**src/rtl/psimd_exec_sequencer_if.sv**
```systemverilog
// ============================================================================
// Module      : psimd_exec_sequencer_if
// Description : Request/response bundle for the PSIMD execution sequencer.
//               Request channel: valid/ready plus instruction control fields
//               and the three FP and two integer operands.
//               Response channel: valid/ready plus captured FP result, two
//               integer results and the illegal-rounding-mode indication.
//               slave  : sequencer side (accepts requests, returns responses)
//               master : issuing side
// Revision    : 1.0 - initial release
// ============================================================================
`default_nettype none

interface psimd_exec_sequencer_if #(
    parameter int REG_WIDTH = 64
);
    // request channel
    logic                 req_valid;
    logic                 req_ready;
    logic [3:0]           req_ena;
    logic [2:0]           req_rm;
    logic [1:0]           req_sel1;
    logic [2:0]           req_sel2;
    logic                 req_op;
    logic [3:0]           req_lane_en;
    logic [REG_WIDTH-1:0] req_src1;
    logic [REG_WIDTH-1:0] req_src2;
    logic [REG_WIDTH-1:0] req_src3;
    logic [REG_WIDTH-1:0] req_srci_0;
    logic [REG_WIDTH-1:0] req_srci_1;

    // response channel
    logic                 rsp_valid;
    logic                 rsp_ready;
    logic [REG_WIDTH-1:0] rsp_data;
    logic [REG_WIDTH-1:0] rsp_datai_0;
    logic [REG_WIDTH-1:0] rsp_datai_1;
    logic                 rsp_illegal;

    modport slave (
        input  req_valid, req_ena, req_rm, req_sel1, req_sel2, req_op,
               req_lane_en, req_src1, req_src2, req_src3, req_srci_0, req_srci_1,
        output req_ready,
        output rsp_valid, rsp_data, rsp_datai_0, rsp_datai_1, rsp_illegal,
        input  rsp_ready
    );

    modport master (
        output req_valid, req_ena, req_rm, req_sel1, req_sel2, req_op,
               req_lane_en, req_src1, req_src2, req_src3, req_srci_0, req_srci_1,
        input  req_ready,
        input  rsp_valid, rsp_data, rsp_datai_0, rsp_datai_1, rsp_illegal,
        output rsp_ready
    );
endinterface

`default_nettype wire

```
**src/rtl/psimd_exec_sequencer.sv**
```systemverilog
// ============================================================================
// Module      : psimd_exec_sequencer
// Description : Single-issue controller in front of the 4-lane DLFloat16 SIMD
//               execution unit. Accepts one instruction per handshake, holds
//               the execution-unit inputs for EU_LATENCY cycles, samples the
//               results and per-lane flags, returns a response and keeps
//               sticky {NV,DZ,OF,UF,NX} flags over the enabled lanes.
// Ports       : clk, rst            - clock, synchronous active-high reset
//               bus (slave)         - request / response channels
//               frm                 - dynamic rounding mode (CSR)
//               eu_*  (out)         - control and operands to execution unit
//               eu_dataout*/flags   - results and per-lane flags from the unit
//               fflags, fflags_clr  - sticky flags and their clear strobe
//               busy                - instruction in flight
// Revision    : 1.0 - initial release
// ============================================================================
`default_nettype none

module psimd_exec_sequencer #(
    parameter int REG_WIDTH  = 64,
    parameter int EU_LATENCY = 1
) (
    input  wire logic                 clk,
    input  wire logic                 rst,
    psimd_exec_sequencer_if.slave     bus,
    input  wire logic [2:0]           frm,
    output logic      [3:0]           eu_ena,
    output logic      [2:0]           eu_rm,
    output logic      [1:0]           eu_sel1,
    output logic      [2:0]           eu_sel2,
    output logic                      eu_op,
    output logic      [REG_WIDTH-1:0] eu_data1,
    output logic      [REG_WIDTH-1:0] eu_data2,
    output logic      [REG_WIDTH-1:0] eu_data3,
    output logic      [REG_WIDTH-1:0] eu_datai_0,
    output logic      [REG_WIDTH-1:0] eu_datai_1,
    input  wire logic [REG_WIDTH-1:0] eu_dataout_1,
    input  wire logic [REG_WIDTH-1:0] eu_dataouti_0,
    input  wire logic [REG_WIDTH-1:0] eu_dataouti_1,
    input  wire logic [3:0]           eu_invalid,
    input  wire logic [3:0]           eu_inexact,
    input  wire logic [3:0]           eu_overflow,
    input  wire logic [3:0]           eu_underflow,
    input  wire logic [3:0]           eu_div_by_zero,
    output logic      [4:0]           fflags,
    input  wire logic                 fflags_clr,
    output logic                      busy
);

    localparam logic [3:0] c_eu_latency = 4'(EU_LATENCY);
    localparam logic [2:0] c_rm_dyn     = 3'd7;
    localparam logic [2:0] c_rm_max     = 3'd4;

    typedef enum logic [1:0] {
        ST_IDLE = 2'd0,
        ST_EXEC = 2'd1,
        ST_RESP = 2'd2
    } state_t;

    state_t r_state;
    state_t w_state_nxt;

    logic [3:0]           r_cnt;
    logic [3:0]           r_eu_ena;
    logic [2:0]           r_eu_rm;
    logic [1:0]           r_eu_sel1;
    logic [2:0]           r_eu_sel2;
    logic                 r_eu_op;
    logic [REG_WIDTH-1:0] r_eu_data1;
    logic [REG_WIDTH-1:0] r_eu_data2;
    logic [REG_WIDTH-1:0] r_eu_data3;
    logic [REG_WIDTH-1:0] r_eu_datai_0;
    logic [REG_WIDTH-1:0] r_eu_datai_1;
    logic [3:0]           r_lane_en;
    logic                 r_rsp_valid;
    logic                 r_rsp_illegal;
    logic [REG_WIDTH-1:0] r_rsp_data;
    logic [REG_WIDTH-1:0] r_rsp_datai_0;
    logic [REG_WIDTH-1:0] r_rsp_datai_1;
    logic [4:0]           r_fflags;

    logic [2:0] w_eff_rm;
    logic       w_rm_illegal;
    logic       w_accept;
    logic       w_sample;
    logic       w_rsp_done;
    logic [4:0] w_new_flags;

    // frm is only meaningful in the accept cycle; it is folded into the
    // latched rounding mode there and never looked at again.
    assign w_eff_rm     = (bus.req_rm == c_rm_dyn) ? frm : bus.req_rm;
    assign w_rm_illegal = (w_eff_rm > c_rm_max);
    assign w_accept     = bus.req_valid && (r_state == ST_IDLE);
    // The counter reaches 1 in the last cycle the unit inputs are held.
    assign w_sample     = (r_state == ST_EXEC) && (r_cnt == 4'd1);
    assign w_rsp_done   = (r_state == ST_RESP) && bus.rsp_ready;

    assign w_new_flags = {|(eu_invalid     & r_lane_en),
                          |(eu_div_by_zero & r_lane_en),
                          |(eu_overflow    & r_lane_en),
                          |(eu_underflow   & r_lane_en),
                          |(eu_inexact     & r_lane_en)};

    always_ff @(posedge clk) begin
        if (rst) begin
            r_state <= ST_IDLE;
        end else begin
            r_state <= w_state_nxt;
        end
    end

    always_comb begin
        w_state_nxt = r_state;
        case (r_state)
            ST_IDLE: begin
                if (w_accept) begin
                    w_state_nxt = w_rm_illegal ? ST_RESP : ST_EXEC;
                end
            end
            ST_EXEC: begin
                if (w_sample) begin
                    w_state_nxt = ST_RESP;
                end
            end
            ST_RESP: begin
                if (w_rsp_done) begin
                    w_state_nxt = ST_IDLE;
                end
            end
            default: w_state_nxt = ST_IDLE;
        endcase
    end

    always_ff @(posedge clk) begin
        if (rst) begin
            r_cnt         <= 4'd0;
            r_eu_ena      <= 4'd0;
            r_eu_rm       <= 3'd0;
            r_eu_sel1     <= 2'd0;
            r_eu_sel2     <= 3'd0;
            r_eu_op       <= 1'b0;
            r_eu_data1    <= '0;
            r_eu_data2    <= '0;
            r_eu_data3    <= '0;
            r_eu_datai_0  <= '0;
            r_eu_datai_1  <= '0;
            r_lane_en     <= 4'd0;
            r_rsp_valid   <= 1'b0;
            r_rsp_illegal <= 1'b0;
            r_rsp_data    <= '0;
            r_rsp_datai_0 <= '0;
            r_rsp_datai_1 <= '0;
            r_fflags      <= 5'd0;
        end else begin
            if (w_accept) begin
                r_eu_rm      <= w_eff_rm;
                r_eu_sel1    <= bus.req_sel1;
                r_eu_sel2    <= bus.req_sel2;
                r_eu_op      <= bus.req_op;
                r_eu_data1   <= bus.req_src1;
                r_eu_data2   <= bus.req_src2;
                r_eu_data3   <= bus.req_src3;
                r_eu_datai_0 <= bus.req_srci_0;
                r_eu_datai_1 <= bus.req_srci_1;
                r_lane_en    <= bus.req_lane_en;
                if (w_rm_illegal) begin
                    // Rejected: answer immediately, never enable the unit.
                    r_rsp_valid   <= 1'b1;
                    r_rsp_illegal <= 1'b1;
                    r_rsp_data    <= '0;
                    r_rsp_datai_0 <= '0;
                    r_rsp_datai_1 <= '0;
                end else begin
                    r_eu_ena <= bus.req_ena;
                    r_cnt    <= c_eu_latency;
                end
            end

            if (r_state == ST_EXEC) begin
                r_cnt <= r_cnt - 4'd1;
            end

            if (w_sample) begin
                r_eu_ena      <= 4'd0;
                r_rsp_valid   <= 1'b1;
                r_rsp_data    <= eu_dataout_1;
                r_rsp_datai_0 <= eu_dataouti_0;
                r_rsp_datai_1 <= eu_dataouti_1;
            end

            if (w_rsp_done) begin
                r_rsp_valid   <= 1'b0;
                r_rsp_illegal <= 1'b0;
            end

            // A clear coinciding with a sample edge wipes the old flags but
            // keeps the ones produced by this instruction.
            if (w_sample) begin
                r_fflags <= (fflags_clr ? 5'd0 : r_fflags) | w_new_flags;
            end else if (fflags_clr) begin
                r_fflags <= 5'd0;
            end
        end
    end

    assign bus.req_ready   = (r_state == ST_IDLE);
    assign busy            = (r_state != ST_IDLE);
    assign bus.rsp_valid   = r_rsp_valid;
    assign bus.rsp_illegal = r_rsp_illegal;
    assign bus.rsp_data    = r_rsp_data;
    assign bus.rsp_datai_0 = r_rsp_datai_0;
    assign bus.rsp_datai_1 = r_rsp_datai_1;

    assign eu_ena     = r_eu_ena;
    assign eu_rm      = r_eu_rm;
    assign eu_sel1    = r_eu_sel1;
    assign eu_sel2    = r_eu_sel2;
    assign eu_op      = r_eu_op;
    assign eu_data1   = r_eu_data1;
    assign eu_data2   = r_eu_data2;
    assign eu_data3   = r_eu_data3;
    assign eu_datai_0 = r_eu_datai_0;
    assign eu_datai_1 = r_eu_datai_1;
    assign fflags     = r_fflags;

endmodule

`default_nettype wire

```
**src/flat_wrapper.sv**
```systemverilog
// flat-port wrapper written by rule: the top's interface ports become plain ports
module psimd_exec_sequencer_flat 
#(
    parameter int REG_WIDTH  = 64,
    parameter int EU_LATENCY = 1
)
  (clk, rst, frm, eu_ena, eu_rm, eu_sel1, eu_sel2, eu_op, eu_data1, eu_data2, eu_data3, eu_datai_0, eu_datai_1, eu_dataout_1, eu_dataouti_0, eu_dataouti_1, eu_invalid, eu_inexact, eu_overflow, eu_underflow, eu_div_by_zero, fflags, fflags_clr, busy, bus_req_valid, bus_req_ena, bus_req_rm, bus_req_sel1, bus_req_sel2, bus_req_op, bus_req_lane_en, bus_req_src1, bus_req_src2, bus_req_src3, bus_req_srci_0, bus_req_srci_1, bus_req_ready, bus_rsp_valid, bus_rsp_data, bus_rsp_datai_0, bus_rsp_datai_1, bus_rsp_illegal, bus_rsp_ready);
  psimd_exec_sequencer_if #(.REG_WIDTH(REG_WIDTH)) bus_i ();
  input  wire logic clk;
  input  wire logic rst;
  input  wire logic [2:0] frm;
  output logic      [3:0] eu_ena;
  output logic      [2:0] eu_rm;
  output logic      [1:0] eu_sel1;
  output logic      [2:0] eu_sel2;
  output logic eu_op;
  output logic      [REG_WIDTH-1:0] eu_data1;
  output logic      [REG_WIDTH-1:0] eu_data2;
  output logic      [REG_WIDTH-1:0] eu_data3;
  output logic      [REG_WIDTH-1:0] eu_datai_0;
  output logic      [REG_WIDTH-1:0] eu_datai_1;
  input  wire logic [REG_WIDTH-1:0] eu_dataout_1;
  input  wire logic [REG_WIDTH-1:0] eu_dataouti_0;
  input  wire logic [REG_WIDTH-1:0] eu_dataouti_1;
  input  wire logic [3:0] eu_invalid;
  input  wire logic [3:0] eu_inexact;
  input  wire logic [3:0] eu_overflow;
  input  wire logic [3:0] eu_underflow;
  input  wire logic [3:0] eu_div_by_zero;
  output logic      [4:0] fflags;
  input  wire logic fflags_clr;
  output logic busy;
  input wire logic [$bits(bus_i.req_valid)-1:0] bus_req_valid;
  input wire logic [$bits(bus_i.req_ena)-1:0] bus_req_ena;
  input wire logic [$bits(bus_i.req_rm)-1:0] bus_req_rm;
  input wire logic [$bits(bus_i.req_sel1)-1:0] bus_req_sel1;
  input wire logic [$bits(bus_i.req_sel2)-1:0] bus_req_sel2;
  input wire logic [$bits(bus_i.req_op)-1:0] bus_req_op;
  input wire logic [$bits(bus_i.req_lane_en)-1:0] bus_req_lane_en;
  input wire logic [$bits(bus_i.req_src1)-1:0] bus_req_src1;
  input wire logic [$bits(bus_i.req_src2)-1:0] bus_req_src2;
  input wire logic [$bits(bus_i.req_src3)-1:0] bus_req_src3;
  input wire logic [$bits(bus_i.req_srci_0)-1:0] bus_req_srci_0;
  input wire logic [$bits(bus_i.req_srci_1)-1:0] bus_req_srci_1;
  output wire logic [$bits(bus_i.req_ready)-1:0] bus_req_ready;
  output wire logic [$bits(bus_i.rsp_valid)-1:0] bus_rsp_valid;
  output wire logic [$bits(bus_i.rsp_data)-1:0] bus_rsp_data;
  output wire logic [$bits(bus_i.rsp_datai_0)-1:0] bus_rsp_datai_0;
  output wire logic [$bits(bus_i.rsp_datai_1)-1:0] bus_rsp_datai_1;
  output wire logic [$bits(bus_i.rsp_illegal)-1:0] bus_rsp_illegal;
  input wire logic [$bits(bus_i.rsp_ready)-1:0] bus_rsp_ready;
  assign bus_i.req_valid = bus_req_valid;
  assign bus_i.req_ena = bus_req_ena;
  assign bus_i.req_rm = bus_req_rm;
  assign bus_i.req_sel1 = bus_req_sel1;
  assign bus_i.req_sel2 = bus_req_sel2;
  assign bus_i.req_op = bus_req_op;
  assign bus_i.req_lane_en = bus_req_lane_en;
  assign bus_i.req_src1 = bus_req_src1;
  assign bus_i.req_src2 = bus_req_src2;
  assign bus_i.req_src3 = bus_req_src3;
  assign bus_i.req_srci_0 = bus_req_srci_0;
  assign bus_i.req_srci_1 = bus_req_srci_1;
  assign bus_req_ready = bus_i.req_ready;
  assign bus_rsp_valid = bus_i.rsp_valid;
  assign bus_rsp_data = bus_i.rsp_data;
  assign bus_rsp_datai_0 = bus_i.rsp_datai_0;
  assign bus_rsp_datai_1 = bus_i.rsp_datai_1;
  assign bus_rsp_illegal = bus_i.rsp_illegal;
  assign bus_i.rsp_ready = bus_rsp_ready;
  psimd_exec_sequencer #(.REG_WIDTH(REG_WIDTH), .EU_LATENCY(EU_LATENCY)) u_core (.clk(clk), .rst(rst), .bus(bus_i), .frm(frm), .eu_ena(eu_ena), .eu_rm(eu_rm), .eu_sel1(eu_sel1), .eu_sel2(eu_sel2), .eu_op(eu_op), .eu_data1(eu_data1), .eu_data2(eu_data2), .eu_data3(eu_data3), .eu_datai_0(eu_datai_0), .eu_datai_1(eu_datai_1), .eu_dataout_1(eu_dataout_1), .eu_dataouti_0(eu_dataouti_0), .eu_dataouti_1(eu_dataouti_1), .eu_invalid(eu_invalid), .eu_inexact(eu_inexact), .eu_overflow(eu_overflow), .eu_underflow(eu_underflow), .eu_div_by_zero(eu_div_by_zero), .fflags(fflags), .fflags_clr(fflags_clr), .busy(busy));
endmodule
```
**config.mk**
```make
export PLATFORM = ihp-sg13g2
export DESIGN_NAME = psimd_exec_sequencer_flat
export DESIGN_NICKNAME = d
export VERILOG_FILES = /design/src/rtl/psimd_exec_sequencer_if.sv /design/src/rtl/psimd_exec_sequencer.sv /design/src/flat_wrapper.sv
export SDC_FILE = /design/constraint.sdc
export NUM_CORES = 1
export LEC_CHECK = 0
export BUFFER_PORTS_ARGS = -buffer_cell sg13g2_buf_2
export CAP_MARGIN = 20
export CORE_MARGIN = 20
export CORE_UTILIZATION = 25
export DETAILED_ROUTE_END_ITERATION = 10
export GPL_ROUTABILITY_DRIVEN = 0
export HOLD_SLACK_MARGIN = 0.15
export PLACE_DENSITY = 0.44
export SLEW_MARGIN = 20
export SYNTH_ARGS = -nofsm -noshare
export SYNTH_HDL_FRONTEND = slang
export SYNTH_SLANG_ARGS = --single-unit
```
**constraint.sdc**
```tcl
create_clock -name clk -period 1.73 [get_ports clk]
set_clock_uncertainty 0.1 [all_clocks]
set_input_delay 0.173 -clock clk [delete_from_list [all_inputs] [get_ports clk]]
set_output_delay 0.173 -clock clk [all_outputs]
set_load 0.1 [all_outputs]
```
Word level (Yosys, flattened, before mapping) --
Index checks and enable logic that the tools add are counted.
Storage, ports and cells: logic and storage cells 75, output and inout port bits 534, flip-flop bits (word level) 542, input port bits 557
Cells by class: add/subtract/negate cells 1, multiplexer cells 19, eq/ne operators 8, reduce and logical (&&, ||, !) cells 20, bitwise operators 7, order comparisons 1
Operators by type and width (count):
- 2-to-1 mux 64 bit | 5
- bitwise AND 4 bit | 5
- OR reduction 4 bit | 5
- 2-to-1 mux 4 bit | 3
- 2-to-1 mux 5 bit | 2
- 2-to-1 mux 2 bit | 4
- AND reduction 2 bit | 4
- nonzero test 2 bit | 4
- != test 2 x 1 -> 1 bit (second input constant) | 3
- one-hot mux 2 bit (3 select lines) | 1
- OR 5 bit | 1
- == test 4 x 1 -> 1 bit (second input constant) | 1
- OR reduction 2 bit | 2
- subtractor 4 x 1 -> 4 bit (second input constant) | 1
- == test 3 bit (second input constant) | 1
- > comparator 3 bit (second input constant) | 1
- logical AND 1 bit | 3
- 2-to-1 mux 1 bit | 3
- 2-to-1 mux 3 bit | 1
- AND reduction 3 bit | 1
- == test 2 x 1 -> 1 bit (second input constant) | 1
- == test 2 bit (second input constant) | 1
- logical NOT 2 bit | 1
- != test 2 bit (second input constant) | 1
- NOT 1 bit | 1

Depth between registers and ports, before layout --
depth after elaboration 6, mapped depth 9, gate-level depth less buffers 4

Worst setup path after synthesis --
No wires, ideal clock.
path kind flip-flop to flip-flop, start register u_core.r_state[1], end register u_core.r_rsp_data[0], in the netlist u_core.bus.rsp_data[0], period minus slack after synthesis 1511 ps, buffers on the path 4, data arrival time 1290 ps, cell stages (with the launch flop) 9, data required time 1509 ps, slack 219 ps, setup time 121 ps, cell sequence dfrbpq_1 > nor2_2 > nand2_1 > buf_4 > nor4_2 > buf_8 > buf_16 > buf_16 > o21ai_1
Between the ends: word-level cells in the longest chain between the ends 4, elaborated cells between the ends (all ways) 8, those cells by class eq/ne (1); mux (1); reduce/logical (6)
Ends and longest elaborated chain:
- from (decl) | line psimd_exec_sequencer.sv:60 | state_t r_state;
- from (signal assigned) | line psimd_exec_sequencer.sv:108 | r_state <= w_state_nxt;
- logical NOT 2 bit
- named net bus_req_ready | line flat_wrapper.sv:45 | output wire logic [$bits(bus_i.req_ready)-1:0] bus_req_ready;
- logical AND 1 bit | line psimd_exec_sequencer.sv:93 | assign w_accept = bus.req_valid && (r_state == ST_IDLE);
- nonzero test 2 bit (no line)
- AND reduction 2 bit (no line)
- to (signal assigned) | line psimd_exec_sequencer.sv:186 | r_rsp_data <= eu_dataout_1;
- to (decl) | line psimd_exec_sequencer.sv:77 | logic [REG_WIDTH-1:0] r_rsp_data;
The timed path passes the listed nets, and every way through them passes these cells. A chain may end at the register's enable or synchronous reset.

Worst setup path in the final report --
start register u_core.r_state[1], end register u_core.r_rsp_datai_1[9], in the netlist u_core.bus.rsp_datai_1[9]
Between the ends: word-level cells in the longest chain between the ends 4, elaborated cells between the ends (all ways) 8, those cells by class eq/ne (1); mux (1); reduce/logical (6)
Ends and longest elaborated chain:
- == test 2 x 1 -> 1 bit / logical NOT 2 bit (equally long branches) | line psimd_exec_sequencer.sv:95, psimd_exec_sequencer.sv:93
- logical AND 1 bit (on tied branches) | line psimd_exec_sequencer.sv:95, psimd_exec_sequencer.sv:93
- nonzero test 2 bit (no line)
- AND reduction 2 bit (no line)
- to (signal assigned) | line psimd_exec_sequencer.sv:188 | r_rsp_datai_1 <= eu_dataouti_1;
- to (decl) | line psimd_exec_sequencer.sv:79 | logic [REG_WIDTH-1:0] r_rsp_datai_1;
Parallel ways exist; a longest one is shown, timed or not.

==> run metrics <==
run status=finished, violations left; failing checks=fanout limit; class of the worst hold path=reg -> reg; drt total wl=161 mm; Worst Setup Start Kind=flop; initial core utilization=0.252; Syn Area/Cell=18.1 um2; top cell type by total area after synthesis=dfrbpq_1; max_cap viols=0; Core ar.=0.174 mm2; Die X=459 um; CTS Buf Count=85; H-tree depth=4; filler instances=10800; Cell Area, Synth=roughly 0.044 mm2; ANT cells=0; CP Data Required Time=1.83 ns; Clock transition at path regs=0.03 ns; DRC viols=0; Distinct cells, synth=28; DR vias=24300; via/cell ratio=5.01; Post-DP HPWL=about 130 mm; Root Driver=buf_16; Fin Setup TNS=0 ns; Worst Tran Pin Value=0.380 ns; Pleak=around 6900 nW; initial antenna violation count=0; Tmin final=1.59 ns; Worst Path Max Fanout=8; post-synthesis sequential area ratio=0.605; DIE AREA=0.211 mm2; area grow syn2layout=62.8%; ratio of cells with drive above 1 in the final layout=0.261; nets=5403; # setup viols final=0; clock latency on the worst-skew pair=0.34 ns; power per cell area=513 mW/mm2; share of the synthesized area in the top cell type=0.605; first-pass GRT wire length=221 mm; Syn Inst Count=2427; CTS sink count=542; floorplan row count=110; Yosys reg bits=542; chip height=between 400 and 500 um; YS warnings=1; RSZ-0062 raised after global routing=false; port buffer count=between 1000 and 1500; pins over their fanout limit=1; post-layout util=0.411; reg-to-reg startpoint=u_core.r_state[1]; Setup Crit Path Kind=reg -> reg; num ports=around 1100; CTS tree=done; vias in the first global route=26300; WL/cell=33.1 um; max frequency=around 0.63 GHz; Final Power=36.7 mW; Pre-antenna DRT Iters=4; CP Capture Type=flop; GRT Total Usage=0.0953; Worst Setup SP=u_core.r_state[1]; setup bufs post-CTS=0; largest net degree at the start of global routing=17; Slew HR=0.848; final hold vios=0; Hold Path Origin=u_core.eu_data2[30]; grt ovf=0; fin. max-slew vios=0; ANT nets after route=0; number of tap instances=0; Iter 0 DRT Violations=1071; period utilisation layout=0.917; Synth area leaders=dfrbpq_1 60%, nand2_1 14%, a21oi_1 7.2%; Max clock buf depth=3; critical path arrival=1.69 ns; worst vdd ir=between 30000 and 40000 uV
==> state kept, by name (all words and copies together), names as in the netlist, 2 cells and up <==
name and flops:
u_core.eu_data3 64, u_core.eu_rm 3, u_core.eu_datai_1 64, u_core.bus.rsp_datai_1 64, u_core.r_state 2, u_core.bus.rsp_data 64, u_core.eu_datai_0 64, u_core.r_lane_en 4
u_core.eu_ena 4, u_core.bus.rsp_datai_0 64, u_core.eu_data2 64, u_core.eu_sel2 3, u_core.r_cnt 4, u_core.eu_data1 64, u_core.eu_sel1 2, u_core.fflags 5
==> power by group <==
part           switching, mW  internal, mW
registers              0.239          17.9
logic                   4.19          1.99
clock network           4.23          8.14
total                   8.66          28.0
==> layout make-up <==
cell class                 instances  area, um2  share of cell area
sequential                       542      26600               0.371
timing repair buffer            2009      22200               0.311
multi-input combinational       1663      14300               0.200
clock buffer                      97       4400              0.0616
tie                              542       3930              0.0550
inverter                           3       16.3            0.000228
clock inverter                     1       7.26            0.000102
==> worst paths after layout <==
| path | endpoint | slack [ns] | cells past startpoint |
|---|---|---|---|
| worst min register to register | u_core.eu_data2[30] | 0.19 | 2 |
| worst min-delay path | u_core.eu_data2[30] | 0.19 | 2 |
| worst max register to register | u_core.bus.rsp_datai_1[9] | 0.14 | 7 |
| worst max-delay path | u_core.bus.rsp_datai_1[9] | 0.14 | 7 |
==> synth_stat cells <==
library cell and n:
inv_1 3, and2_1 4, or4_1 1, tiehi 1
nor2_2 1, a21oi_1 347, a21o_1 7, nor4_2 1
nor2_1 3, o21ai_1 203, nand2b_1 11, buf_8 27
a22oi_1 10, or2_1 2, buf_4 12, xnor2_1 1
nand3_1 7, nor3_1 3, dfrbpq_1 542, nor4_1 2
buf_1 66, a221oi_1 2, buf_2 94, or3_1 1
nand2_1 859, buf_16 19, nand3b_1 195, nor2b_1 3
==> what timing repair did <==
| item | 4_1_cts | 5_1_grt |
|---|---|---|
| endpoints found under the hold margin | 540 | 0 |
| gates resized for setup | 0 | 2 |
| endpoints found under the setup margin | 0 | 3 |
| hold buffers | 560 | 0 |
==> per-stage QoR <==
step | hold WS, ns | area, um2 | instances | setup slack (ns)
finish | 0.190 | 71500 | 4857 | 0.143
global placement | 0.184 | 57900 | 4197 | 0.154
detailed placement | 0.187 | 57900 | 4199 | 0.130
CTS | 0.154 | 71500 | 4857 | 0.0795
global route | 0.154 | 71500 | 4857 | 0.00266
floorplan | 0.156 | 47800 | 2968 | 0.219
==> critical path, cell delays in order, from the launching register on <==
cell      delay, ns
dfrbpq_1       0.19
nand2b_1       0.18
nor4_1         0.35
buf_8          0.18
buf_2          0.11
buf_1          0.16
nand2_1        0.11
o21ai_1        0.05
==> cell usage in the layout (no fill, tap or decap), types with 3 or more instances in the layout <==
cell type / n
a22oi_1: 10
dfrbpq_1: 542
buf_1: 283
nor2_1: 3
a21oi_1: 347
o21ai_1: 203
nand2b_1: 11
nand3_1: 7
tiehi: 542
nor2b_1: 3
buf_4: 9
nor3_1: 3
a21o_1: 7
buf_8: 29
dlygate4sd3_1: 560
buf_2: 1128
nand2_1: 859
buf_16: 97
nand3b_1: 195
inv_1: 3
and2_1: 4
==> per-layer routing <==
layer | global-route usage | vias to the layer above | wire [um]
Metal4 | 0.00296 | 2 | 3160
Metal2 | 0.218 | 11200 | 80800
Metal3 | 0.165 | 314 | 77000
Metal5 | 0 | - | 5
Metal1 | - | 12800 | -
==> cells by family after synthesis <==
family | count (synthesis) | synth area share
other | 1 | 0.000165
DFF | 542 | 0.605
xor gates and xnor gates | 1 | 0.000331
AOI/OAI and AO/OA | 569 | 0.119
and+or+nand+nor | 1093 | 0.207
buffers and inverters | 221 | 0.0688
No activity file was read; power rests on OpenSTA's default activity.
